$ cat src/rtl/flag_alu_if.sv
// Request/response bundle for flag_alu: operands in, result, handshake
// status and flag/enable outputs toward the status-register stage.
interface flag_alu_if;
    logic        start;
    logic [3:0]  op;
    logic [15:0] a;
    logic [15:0] b;
    logic [15:0] result;
    logic        valid;
    logic        busy;
    logic        C_out;
    logic        L_out;
    logic        F_out;
    logic        Z_out;
    logic        N_out;
    logic        cmp_f_en;
    logic        of_f_en;
    logic        z_f_en;

    modport master (
        output start, op, a, b,
        input  result, valid, busy,
        input  C_out, L_out, F_out, Z_out, N_out,
        input  cmp_f_en, of_f_en, z_f_en
    );

    modport slave (
        input  start, op, a, b,
        output result, valid, busy,
        output C_out, L_out, F_out, Z_out, N_out,
        output cmp_f_en, of_f_en, z_f_en
    );
endinterface

$ cat src/rtl/flag_alu.sv
// Multi-cycle 16-bit ALU with status flags and flag write enables.
// Define FLAG_ALU_MUL_EN to build the iterative shift-add multiplier.
module flag_alu (
    input  logic       clk,
    input  logic       reset,
    flag_alu_if.slave  bus
);
    localparam logic [3:0] OP_ADD = 4'd0;
    localparam logic [3:0] OP_SUB = 4'd1;
    localparam logic [3:0] OP_CMP = 4'd2;
    localparam logic [3:0] OP_AND = 4'd3;
    localparam logic [3:0] OP_OR  = 4'd4;
    localparam logic [3:0] OP_XOR = 4'd5;
    localparam logic [3:0] OP_LSH = 4'd6;
`ifdef FLAG_ALU_MUL_EN
    localparam logic [3:0] OP_MUL = 4'd7;
    typedef enum logic [1:0] {IDLE, SHIFT, DONE, MUL} state_t;
`else
    typedef enum logic [1:0] {IDLE, SHIFT, DONE} state_t;
`endif

    state_t      state_q, state_d;
    logic [15:0] res_q, res_d;
    logic        c_q, c_d, l_q, l_d, f_q, f_d, z_q, z_d, n_q, n_d;
    logic [2:0]  en_q, en_d;
    logic [15:0] sh_q, sh_d;
    logic [4:0]  cnt_q, cnt_d;
    logic        left_q, left_d;

    logic [16:0] add_w, sub_w;
    logic        add_ovf, sub_ovf, slt;
    logic [4:0]  mag;
    logic [15:0] sh_nx;

    assign add_w   = {1'b0, bus.a} + {1'b0, bus.b};
    assign sub_w   = {1'b0, bus.a} - {1'b0, bus.b};
    assign add_ovf = (bus.a[15] == bus.b[15]) && (add_w[15] != bus.a[15]);
    assign sub_ovf = (bus.a[15] != bus.b[15]) && (sub_w[15] != bus.a[15]);
    assign slt     = $signed(bus.a) < $signed(bus.b);
    // Shift amount is 5-bit two's complement; -16 gives magnitude 16.
    assign mag     = bus.b[4] ? (~bus.b[4:0] + 5'd1) : bus.b[4:0];
    assign sh_nx   = left_q ? {sh_q[14:0], 1'b0} : {1'b0, sh_q[15:1]};

`ifdef FLAG_ALU_MUL_EN
    logic [31:0] acc_q, acc_d, mc_q, mc_d, acc_nx;
    logic [15:0] mp_q, mp_d;
    assign acc_nx = mp_q[0] ? acc_q + mc_q : acc_q;
`endif

    always_comb begin
        state_d = state_q;
        res_d   = res_q;
        c_d     = c_q;
        l_d     = l_q;
        f_d     = f_q;
        z_d     = z_q;
        n_d     = n_q;
        en_d    = 3'b000;
        sh_d    = sh_q;
        cnt_d   = cnt_q;
        left_d  = left_q;
`ifdef FLAG_ALU_MUL_EN
        acc_d   = acc_q;
        mc_d    = mc_q;
        mp_d    = mp_q;
`endif
        unique case (state_q)
            IDLE: begin
                if (bus.start) begin
                    state_d = DONE;
                    case (bus.op)
                        OP_ADD: begin
                            res_d = add_w[15:0];
                            c_d   = add_w[16];
                            f_d   = add_ovf;
                            z_d   = (add_w[15:0] == 16'd0);
                            en_d  = 3'b011;
                        end
                        OP_SUB: begin
                            res_d = sub_w[15:0];
                            c_d   = sub_w[16];
                            f_d   = sub_ovf;
                            z_d   = (sub_w[15:0] == 16'd0);
                            en_d  = 3'b011;
                        end
                        OP_CMP: begin
                            l_d  = sub_w[16];
                            n_d  = slt;
                            z_d  = (bus.a == bus.b);
                            en_d = 3'b101;
                        end
                        OP_AND: begin
                            res_d = bus.a & bus.b;
                            z_d   = ((bus.a & bus.b) == 16'd0);
                            en_d  = 3'b001;
                        end
                        OP_OR: begin
                            res_d = bus.a | bus.b;
                            z_d   = ((bus.a | bus.b) == 16'd0);
                            en_d  = 3'b001;
                        end
                        OP_XOR: begin
                            res_d = bus.a ^ bus.b;
                            z_d   = ((bus.a ^ bus.b) == 16'd0);
                            en_d  = 3'b001;
                        end
                        OP_LSH: begin
                            if (mag != 5'd0) begin
                                state_d = SHIFT;
                                sh_d    = bus.a;
                                cnt_d   = mag;
                                left_d  = ~bus.b[4];
                            end else begin
                                res_d = bus.a;
                            end
                        end
`ifdef FLAG_ALU_MUL_EN
                        OP_MUL: begin
                            state_d = MUL;
                            acc_d   = 32'd0;
                            mc_d    = {16'd0, bus.a};
                            mp_d    = bus.b;
                            cnt_d   = 5'd16;
                        end
`endif
                        default: res_d = 16'd0;
                    endcase
                end
            end
            SHIFT: begin
                sh_d  = sh_nx;
                cnt_d = cnt_q - 5'd1;
                if (cnt_q == 5'd1) begin
                    state_d = DONE;
                    res_d   = sh_nx;
                end
            end
`ifdef FLAG_ALU_MUL_EN
            MUL: begin
                acc_d = acc_nx;
                mc_d  = {mc_q[30:0], 1'b0};
                mp_d  = {1'b0, mp_q[15:1]};
                cnt_d = cnt_q - 5'd1;
                if (cnt_q == 5'd1) begin
                    state_d = DONE;
                    res_d   = acc_nx[15:0];
                    f_d     = (acc_nx[31:16] != 16'd0);
                    c_d     = (acc_nx[31:16] != 16'd0);
                    z_d     = (acc_nx[15:0] == 16'd0);
                    en_d    = 3'b011;
                end
            end
`endif
            DONE:    state_d = IDLE;
            default: state_d = IDLE;
        endcase
    end

    always_ff @(posedge clk) begin
        if (reset) begin
            state_q <= IDLE;
            res_q   <= 16'd0;
            c_q     <= 1'b0;
            l_q     <= 1'b0;
            f_q     <= 1'b0;
            z_q     <= 1'b0;
            n_q     <= 1'b0;
            en_q    <= 3'b000;
            sh_q    <= 16'd0;
            cnt_q   <= 5'd0;
            left_q  <= 1'b0;
`ifdef FLAG_ALU_MUL_EN
            acc_q   <= 32'd0;
            mc_q    <= 32'd0;
            mp_q    <= 16'd0;
`endif
        end else begin
            state_q <= state_d;
            res_q   <= res_d;
            c_q     <= c_d;
            l_q     <= l_d;
            f_q     <= f_d;
            z_q     <= z_d;
            n_q     <= n_d;
            en_q    <= en_d;
            sh_q    <= sh_d;
            cnt_q   <= cnt_d;
            left_q  <= left_d;
`ifdef FLAG_ALU_MUL_EN
            acc_q   <= acc_d;
            mc_q    <= mc_d;
            mp_q    <= mp_d;
`endif
        end
    end

    assign bus.result   = res_q;
    assign bus.valid    = (state_q == DONE);
    assign bus.busy     = (state_q != IDLE);
    assign bus.C_out    = c_q;
    assign bus.L_out    = l_q;
    assign bus.F_out    = f_q;
    assign bus.Z_out    = z_q;
    assign bus.N_out    = n_q;
    assign bus.cmp_f_en = en_q[2];
    assign bus.of_f_en  = en_q[1];
    assign bus.z_f_en   = en_q[0];
endmodule
$ cat src/flat_wrapper.sv
// flat-port wrapper written by rule: the top's interface ports become plain ports
module flag_alu_flat 
  (clk, reset, bus_start, bus_op, bus_a, bus_b, bus_result, bus_valid, bus_busy, bus_C_out, bus_L_out, bus_F_out, bus_Z_out, bus_N_out, bus_cmp_f_en, bus_of_f_en, bus_z_f_en);
  flag_alu_if bus_i ();
  input  logic clk;
  input  logic reset;
  input wire logic [$bits(bus_i.start)-1:0] bus_start;
  input wire logic [$bits(bus_i.op)-1:0] bus_op;
  input wire logic [$bits(bus_i.a)-1:0] bus_a;
  input wire logic [$bits(bus_i.b)-1:0] bus_b;
  output wire logic [$bits(bus_i.result)-1:0] bus_result;
  output wire logic [$bits(bus_i.valid)-1:0] bus_valid;
  output wire logic [$bits(bus_i.busy)-1:0] bus_busy;
  output wire logic [$bits(bus_i.C_out)-1:0] bus_C_out;
  output wire logic [$bits(bus_i.L_out)-1:0] bus_L_out;
  output wire logic [$bits(bus_i.F_out)-1:0] bus_F_out;
  output wire logic [$bits(bus_i.Z_out)-1:0] bus_Z_out;
  output wire logic [$bits(bus_i.N_out)-1:0] bus_N_out;
  output wire logic [$bits(bus_i.cmp_f_en)-1:0] bus_cmp_f_en;
  output wire logic [$bits(bus_i.of_f_en)-1:0] bus_of_f_en;
  output wire logic [$bits(bus_i.z_f_en)-1:0] bus_z_f_en;
  assign bus_i.start = bus_start;
  assign bus_i.op = bus_op;
  assign bus_i.a = bus_a;
  assign bus_i.b = bus_b;
  assign bus_result = bus_i.result;
  assign bus_valid = bus_i.valid;
  assign bus_busy = bus_i.busy;
  assign bus_C_out = bus_i.C_out;
  assign bus_L_out = bus_i.L_out;
  assign bus_F_out = bus_i.F_out;
  assign bus_Z_out = bus_i.Z_out;
  assign bus_N_out = bus_i.N_out;
  assign bus_cmp_f_en = bus_i.cmp_f_en;
  assign bus_of_f_en = bus_i.of_f_en;
  assign bus_z_f_en = bus_i.z_f_en;
  flag_alu u_core (.clk(clk), .reset(reset), .bus(bus_i));
endmodule
$ cat config.mk
export PLATFORM = asap7
export DESIGN_NAME = flag_alu_flat
export DESIGN_NICKNAME = d
export VERILOG_FILES = /design/src/rtl/flag_alu_if.sv /design/src/rtl/flag_alu.sv /design/src/flat_wrapper.sv
export SDC_FILE = /design/constraint.sdc
export NUM_CORES = 1
export LEC_CHECK = 0
export ABC_CLOCK_PERIOD_IN_PS = 519
export BUFFER_PORTS_ARGS = -buffer_cell BUFx3_ASAP7_75t_R
export CAP_MARGIN = 30
export CORE_ASPECT_RATIO = 0.8
export CORE_MARGIN = 1
export CORE_UTILIZATION = 45
export CORNER = BC
export DETAILED_ROUTE_END_ITERATION = 12
export PLACE_DENSITY = 0.68
export SLEW_MARGIN = 20
export SYNTH_ARGS = -nofsm -noshare
export SYNTH_HDL_FRONTEND = slang
export SYNTH_SLANG_ARGS = --single-unit
$ cat constraint.sdc
# times in ps, capacitances in fF
create_clock -name clk -period 519 [get_ports clk]
set_clock_uncertainty 15 [all_clocks]
set_input_delay 103.8 -clock clk [delete_from_list [all_inputs] [get_ports clk]]
set_output_delay 103.8 -clock clk [all_outputs]
set_load 0.5 [all_outputs]
==> results.json, run 1 <==
{
  "vias": 7632,
  "synth_warnings": 1,
  "synth_top_area_share_pct": 15.7,
  "reg2reg_slack_ps": 205,
  "routed_via_density": 8.61,
  "hold_path_depth": 1,
  "synth_ff_type": "DFFHQNx1",
  "timing.rr.end": "u_core.bus.result[15]$_SDFFE_PP0P_",
  "cts_tree": "done",
  "first_global_vias": 6323,
  "finalSetupViolations": 0,
  "worstMarginPinSlew_ps": 154,
  "avgSynthCellArea_um2": 0.113,
  "place_congestion": 0.630,
  "yosysTopAreaCell": "DFFHQNx1",
  "area_growth_pct": 4.09,
  "cts_buffers": 5,
  "slew_headroom_pct": 51.7,
  "cts_sinks": 48,
  "internal_power_uw": 315,
  "worstSetupEndpointType": "flop",
  "grt_first_pass_wirelength_um": 3500,
  "post-route-period-util_pct": 67.6,
  "critPathSlowestCell": "OA211x2",
  "critPathMaxFanout": 21,
  "worstPathArrival_ps": 368,
  "hold_end": "u_core.sh_q[3]$_SDFFE_PP0P_",
  "synth_top_cells_by_area": "DFFHQNx1 16%, AO21x1 8.8%, OA211x2 6.0%",
  "wl_um": 2340,
  "grt_util_all_layers_pct": 10.6,
  "die_height_um": 14.6,
  "reg2reg_depth": 8,
  "clockBufferDepth": 2,
  "crit_type": "in2reg",
  "critical_path_buf_inv_count": 2,
  "start_kind": "input port",
  "synth_nets": 828,
  "clk_pin_slew_ps": 22,
  "post-route-min-period_ps": 351,
  "crit_path_cell_trace": "BUFx3, INVx1, AND5x1, NAND2x1, OA21x2, AND3x1, OA211x2, AO21x1, AOI211x1",
  "grt-ovfl-total": 0,
  "placementRows": 46,
  "cts-root-buf": "BUFx4",
  "io_pins": 65,
  "drive_above_1_share_pct": 38.2,
  "crit_family": "simple AND/OR/NAND/NOR gates",
  "start_util_pct": 45.8,
  "cellLeakagePower_uw": 0.0609,
  "final_cells": 886,
  "diodes": 0,
  "fillerInstances": 1043,
  "max_stage_delay_ps": 52,
  "drv_cap": 0,
  "cts_setup_buffers": 0,
  "power_frac_clock_pct": 21.2,
  "hold_slack_ps": 27.1,
  "cts_hold_buffers": 0,
  "p_per_area_nw_per_um2": 5310,
  "synth-seq-cells": 48,
  "comb_power_share_pct": 47.8,
  "synthCells": 787,
  "ys_types": 47,
  "tns_ps": 0,
  "syn_area_um2": 89.2,
  "worst_ep_required_time_ps": 536,
  "firstDrtPassIters": 4,
  "peakVddDrop_uv": 1850,
  "htreeDepth": 2,
  "synthArstFlopShare_pct": 0,
  "core-area_um2": 194,
  "port_buffers": 64,
  "hold_path.startpoint": "u_core.sh_q[3]$_SDFFE_PP0P_",
  "die_area_um2": 259,
  "ctsResizeCount": 0,
  "drc_errors": 0,
  "seqPwrFrac_pct": 31.0,
  "seq_area_um2": 14.0,
  "yosys-top-cells-count": "90 x AO21x1, 82 x INVx1, 48 x AND2x2, 48 x DFFHQNx1",
  "grt_start_max_net_pins": 37,
  "r2r-start": "u_core.state_q[0]$_SDFFE_PP0P_",
  "multiInputGateArea_um2": 65.5,
  "rsz0062_at_grt": "false",
  "dp_hpwl_um": 1820,
  "nNetsFinal": 834,
  "clk_latency_ps": 45,
  "dp_cells": 878,
  "p_sw_share_pct": 36.1,
  "synth_most_common_cell": "AO21x1",
  "status": "finished clean",
  "slew_viol_final": 0,
  "drt.antenna.violating_nets": 0,
  "die_w_um": 17.7,
  "fmax_mhz": 2850,
  "synth-seq-area-share_pct": 15.7,
  "min_path_type": "reg2reg",
  "hold_viol_final": 0,
  "power.switching_uw": 178,
  "drtIter0Drc": 238,
  "wl_per_cell_um": 2.64
}
state kept, by name, summed over array words and instances (netlist names), 2 cells and up:
| register | flops |
|---|---|
| u_core.cnt_q | 5 |
| u_core.bus.result | 16 |
| u_core.state_q | 2 |
| u_core.en_q | 3 |
| u_core.sh_q | 16 |
worst reg2reg max path: stages, from the launching register on:
cell      delay [ps]
DFFHQNx1          49
INVx1             26
NAND2x1            9
BUFx3             33
OA21x2            35
AND3x1            50
OA211x2           57
AO21x1            18
AOI211x1          10
metal layers:
layer	GRT usage (%)	wire length, µm
M2	28.2	969
M3	18.9	1020
M4	2.91	306
M5	1.33	40
M6	0	0
M7	0	0
layout make-up:
class,count,area share [%]
repair buffers,67,6.31
multi-input cells,588,70.6
clock buffers,6,1.02
flip-flops and latches,48,15.1
inverters,83,3.93
well taps,92,2.89
clock inverters,2,0.204
cells in the final DEF (no fill, tap or decap), types with 7 or more instances in the layout:
cell type	instances
AOI21x1	10
OR4x1	16
AO32x1	18
AND2x2	48
XNOR2x2	26
AND4x1	7
XOR2x2	15
MAJx2	15
OA31x2	8
OR5x1	7
OR2x2	28
DFFHQNx1	48
AOI211x1	18
NOR2x1	23
OA211x2	46
AO221x1	14
AO22x1	16
OA21x2	25
AND3x1	42
AO21x1	90
OR3x1	20
INVx1	82
OAI21x1	9
NAND2x1	45
BUFx3	67
power by group through the flow:
stage	registers (µW)	clock network, µW	logic [µW]
2_1_floorplan	157	0	203
3_3_place_gp	159	0	233
6_report	153	105	236
5_1_grt	153	108	243
3_5_place_dp	159	0	233
4_1_cts	153	105	233
stage by stage:
step	utilization, %	total power, µW	instance area (µm²)	setup slack [ps]
6_report	47.7	493	92.8	168
3_5_place_dp	47.1	391	91.7	126
2_1_floorplan	-	360	89.2	150
4_1_cts	47.7	491	92.8	171
3_3_place_gp	47.1	391	91.7	130
5_1_grt	47.7	504	92.8	161
cells by family (layout without fill, tap and decap cells):
logic type | after synthesis | count (layout) | share of synthesized area (%)
buf+inv | 151 | 158 | 10.9
xor+xnor | 43 | 43 | 7.77
simple gates | 252 | 252 | 26.2
compound gates | 276 | 276 | 36.8
fa+ha+maj | 17 | 17 | 2.67
flops | 48 | 48 | 15.7
worst max-delay path by stage:
stage | startpoint | end | slack (ps) | depth (start not counted)
after floorplan | bus_b[0] | u_core.bus.Z_out$_SDFFE_PP0P_ | 150 | 11
after global placement | bus_op[3] | u_core.bus.result[15]$_SDFFE_PP0P_ | 130 | 9
after detailed placement | bus_op[3] | u_core.sh_q[1]$_SDFFE_PP0P_ | 126 | 7
after CTS | bus_op[3] | u_core.bus.result[15]$_SDFFE_PP0P_ | 171 | 9
after global routing | bus_op[3] | u_core.bus.result[15]$_SDFFE_PP0P_ | 161 | 9
final | bus_op[3] | u_core.bus.result[15]$_SDFFE_PP0P_ | 168 | 9
(Power assumes the default switching activity.)
==> run 2: changes to the inputs <==
Settings changed: ABC_CLOCK_PERIOD_IN_PS 519 to 350.
Clock period 519 ps to 350 ps, I/O delays scaled along.
==> results.json, run 2 (synthesis results as in run 1) <==
{
  "area_growth_pct": 5.64,
  "firstDrtPassIters": 4,
  "finalSetupViolations": 0,
  "fmax_mhz": 3500,
  "cts_hold_buffers": 0,
  "nNetsFinal": 851,
  "clockBufferDepth": 2,
  "routed_via_density": 8.64,
  "min_path_type": "reg2reg",
  "cts_sinks": 48,
  "hold_viol_final": 0,
  "post-route-min-period_ps": 285,
  "cts_tree": "done",
  "diodes": 0,
  "top_layer": "M5",
  "placementRows": 46,
  "status": "finished clean",
  "drc_errors": 0,
  "wl_m2_um": 981,
  "die_w_um": 17.7,
  "grt_first_pass_wirelength_um": 3590,
  "grt_util_all_layers_pct": 10.9,
  "final_cells": 903,
  "port_buffers": 64,
  "seq_area_um2": 14.0,
  "core-area_um2": 194,
  "worstMarginPinSlew_ps": 95.2,
  "place_congestion": 0.637,
  "start_kind": "input port",
  "wl_per_cell_um": 2.65,
  "dr_wl_m3_um": 1070,
  "critical_path_buf_inv_count": 1,
  "drv_cap": 0,
  "die_area_um2": 259,
  "final_common_cell": "AO21x1",
  "cellLeakagePower_uw": 0.0622,
  "io_pins": 65,
  "grt_start_max_net_pins": 36,
  "first_global_vias": 6538,
  "tns_ps": 0,
  "fillerInstances": 1027,
  "pre_cts_slack_ps": 13.6,
  "drtIter0Drc": 281,
  "wl_um": 2390,
  "grt-ovfl-total": 0,
  "ctsResizeCount": 0,
  "worstSetupEndpointType": "flop",
  "post-route-period-util_pct": 81.5,
  "rsz0062_at_grt": "false",
  "worstPathArrival_ps": 308,
  "multiInputGateArea_um2": 65.5,
  "drive_above_1_share_pct": 39.5,
  "dp_cells": 895,
  "final_cell_mix": "90 x AO21x1, 83 x BUFx3, 82 x INVx1",
  "p_per_area_nw_per_um2": 7650,
  "drt.antenna.violating_nets": 0,
  "crit_type": "in2reg",
  "critPathMaxFanout": 7,
  "max_stage_delay_ps": 30,
  "htreeDepth": 2,
  "peakVddDrop_uv": 2850,
  "cts_setup_buffers": 0,
  "die_height_um": 14.6,
  "slew_viol_final": 0,
  "slew_headroom_pct": 70.3,
  "cts-root-buf": "BUFx4",
  "worst_slack_ps": 64.6,
  "cts_buffers": 5,
  "vias": 7804,
  "worst_ep_required_time_ps": 373,
  "start_util_pct": 45.8,
  "routed-wl-m4_um": 302,
  "dp_hpwl_um": 1840,
  "crit_family": "simple AND/OR/NAND/NOR gates",
  "critPathSlowestCell": "AND5x1",
  "clk_latency_ps": 45,
  "crit_path_cell_trace": "BUFx3, NAND2x1, FAx1, AO21x1, AO21x1, XNOR2x2, AND4x1, OA211x2, AND5x1, AND4x1, OA211x2",
  "clk_pin_slew_ps": 22
}
-- run 2: path summary, 6_finish.rpt --
kind	start	end	slack [ps]	cells after the start
max	bus_b[0]	u_core.bus.Z_out$_SDFFE_PP0P_	65	11
min reg2reg	u_core.sh_q[15]$_SDFFE_PP0P_	u_core.sh_q[15]$_SDFFE_PP0P_	26	1
max reg2reg	u_core.cnt_q[0]$_SDFFE_PP0P_	u_core.bus.result[10]$_SDFFE_PP0P_	98	8
min	u_core.sh_q[15]$_SDFFE_PP0P_	u_core.sh_q[15]$_SDFFE_PP0P_	26	1
-- run 2: area by class of cell --
type / instances / area share (%)
timing repair buffer: 84 / 7.86
tap: 92 / 2.85
multi-input combinational: 588 / 69.5
sequential: 48 / 14.9
clock buffer: 7 / 0.913
clock inverter: 1 / 0.124
inverter: 83 / 3.87
-- run 2: where the power goes --
| group | switching, µW | leakage (µW) | internal [µW] |
|---|---|---|---|
| Sequential | 6.49 | 0.00786 | 220 |
| Combinational | 180 | 0.0536 | 176 |
| Clock | 75.2 | 0.000794 | 63.4 |
-- run 2: per-stage QoR --
| stage | total power, µW | area [µm²] | hold WS (ps) | util [%] |
|---|---|---|---|---|
| 2_1_floorplan | 535 | 89.2 | 24.0 | - |
| 3_3_place_gp | 586 | 93.2 | 25.6 | 47.9 |
| 3_5_place_dp | 586 | 93.2 | 25.6 | 47.9 |
| 4_1_cts | 716 | 94.2 | 26.4 | 48.4 |
| 5_1_grt | 738 | 94.2 | 27.9 | 48.4 |
| 6_report | 720 | 94.2 | 26.4 | 48.4 |
-- run 2: layer usage --
metal,vias to the layer above,global-route usage (%)
M7,-,0
M6,0,0
M5,0,1.40
M4,49,2.32
M3,632,20.0
M2,4244,29.0
M1,2879,-
==> run 3: changes to the inputs <==
Settings changed: ABC_CLOCK_PERIOD_IN_PS 350 to 298.
Clock period 350 ps to 298 ps, I/O delays scaled along.
==> results.json, run 3 (synthesis results as in run 1) <==
{
  "status": "finished clean",
  "rsz0062_at_grt": "false",
  "grt_first_pass_wirelength_um": 3650,
  "worstPathArrival_ps": 289,
  "grt_start_max_net_pins": 36,
  "io_pins": 65,
  "worstMarginPinSlew_ps": 93.9,
  "die_height_um": 14.6,
  "drt.antenna.violating_nets": 0,
  "port_buffers": 64,
  "critPathSlowestCell": "OR3x1",
  "worstSetupEndpointType": "flop",
  "drive_above_1_share_pct": 44.2,
  "hold_path_depth": 1,
  "cts-root-buf": "BUFx4",
  "fin_util_pct": 51.5,
  "worst_ep_required_time_ps": 320,
  "reg2reg_slack_ps": 56,
  "crit_path_cell_trace": "BUFx3, NAND2x2, FAx1, AO21x1, AOI221x1, OR3x1, NAND2x1, OA211x2, AND5x1, AND4x1, OA211x2",
  "place_congestion": 0.601,
  "timing.rr.end": "u_core.bus.result[15]$_SDFFE_PP0P_",
  "grt_util_all_layers_pct": 11.0,
  "post-route-min-period_ps": 267,
  "hold_slack_ps": 25.7,
  "crit_family": "simple AND/OR/NAND/NOR gates",
  "r2r-start": "u_core.state_q[0]$_SDFFE_PP0P_",
  "start_kind": "input port",
  "start_util_pct": 45.8,
  "wl_um": 2420,
  "dp_cells": 961,
  "finalSetupViolations": 0,
  "first_global_vias": 6687,
  "p_per_area_nw_per_um2": 8600,
  "area_growth_pct": 12.2,
  "cts_buffers": 5,
  "max_stage_delay_ps": 35,
  "drv_cap": 0,
  "vias": 8023,
  "total_power_uw": 860,
  "dp_hpwl_um": 1950,
  "critical_path_buf_inv_count": 1,
  "clockBufferDepth": 2,
  "fmax_mhz": 3750,
  "cts_tree": "done",
  "pre_cts_slack_ps": -17.8,
  "routed_via_density": 8.29,
  "reg2reg_depth": 9,
  "post-route-period-util_pct": 89.6,
  "slew_viol_final": 0,
  "die_area_um2": 259,
  "critPathMaxFanout": 5,
  "grt-ovfl-total": 0,
  "placementRows": 46,
  "hold_end": "u_core.sh_q[15]$_SDFFE_PP0P_",
  "crit_type": "in2reg",
  "peakVddDrop_uv": 3580,
  "hold_viol_final": 0,
  "drtIter0Drc": 188,
  "cellLeakagePower_uw": 0.0670,
  "firstDrtPassIters": 4,
  "cpMostUsedCell": "OA211x2",
  "drc_errors": 0,
  "htreeDepth": 2,
  "clk_pin_slew_ps": 20,
  "core-area_um2": 194,
  "final_cells": 968,
  "min_path_type": "reg2reg",
  "wl_per_cell_um": 2.50,
  "cts_hold_buffers": 0,
  "ctsResizeCount": 0,
  "final_cell_mix": "145 x BUFx3, 90 x AO21x1, 81 x INVx1",
  "die_w_um": 17.7,
  "final_common_cell": "BUFx3",
  "nNetsFinal": 917,
  "clk_latency_ps": 44,
  "worst_slack_ps": 31.1,
  "fillerInstances": 1055,
  "diodes": 0,
  "cts_setup_buffers": 0,
  "cts_sinks": 48,
  "slew_headroom_pct": 70.7,
  "hold_path.startpoint": "u_core.sh_q[15]$_SDFFE_PP0P_"
}
-- run 3: cell types whose count changed in the layout (fill, tap and decap cells not counted), sizes merged --
cell  before  now
BUF       91  156
-- run 3: how the worst max path moves through the flow --
| stage | start | endpoint | slack, ps | depth (start not counted) |
|---|---|---|---|---|
| 6_report | bus_b[0] | u_core.bus.Z_out$_SDFFE_PP0P_ | 31 | 11 |
| 3_5_place_dp | bus_b[0] | u_core.bus.Z_out$_SDFFE_PP0P_ | -18 | 11 |
| 2_1_floorplan | bus_a[0] | u_core.bus.Z_out$_SDFFE_PP0P_ | -0.4 | 11 |
| 4_1_cts | bus_b[0] | u_core.bus.Z_out$_SDFFE_PP0P_ | 35 | 11 |
| 5_1_grt | bus_b[0] | u_core.bus.Z_out$_SDFFE_PP0P_ | 29 | 11 |
| 3_3_place_gp | bus_b[0] | u_core.bus.Z_out$_SDFFE_PP0P_ | -13 | 11 |
-- run 3: through the flow --
step | setup TNS [ps] | cell area, µm²
final | 0 | 100
after global routing | 0 | 100
after CTS | 0 | 100
after detailed placement | -78.8 | 99.3
after global placement | -53.5 | 99.3
after floorplan | -0.389 | 89.8
-- run 3: cell type report --
class,instances,area [µm²],area share (%)
Clock buffer,6,0.627,0.626
Clock inverter,1,0.102,0.102
Inverter,83,3.70,3.70
Multi-Input combinational cell,588,65.6,65.5
Sequential cell,48,14.0,14.0
Tap cell,92,2.68,2.68
Timing Repair Buffer,150,13.4,13.4
-- run 3: where the power goes --
| group | switching (µW) | internal (µW) |
|---|---|---|
| registers | 7.65 | 258 |
| logic | 220 | 240 |
| clock network | 83.8 | 51.5 |
| total | 311 | 549 |
-- run 3: layer usage --
layer	global-route usage, %	wire length (µm)	vias to the layer above
M3	20.4	1080	683
M2	28.6	936	4290
M5	1.13	32	0
M4	3.29	378	40
M6	0	0	0
M1	-	-	3010
M7	0	0	-
-- run 3: worst register-to-register path, stage by stage, from the launching register on --
cell and delay, ps:
DFFHQNx1 50, INVx1 26, NAND2x1 12, OA21x2 23, AND3x1 15, BUFx6f 16
BUFx6f 21, OA211x2 27, AO21x1 17, AOI211x1 10
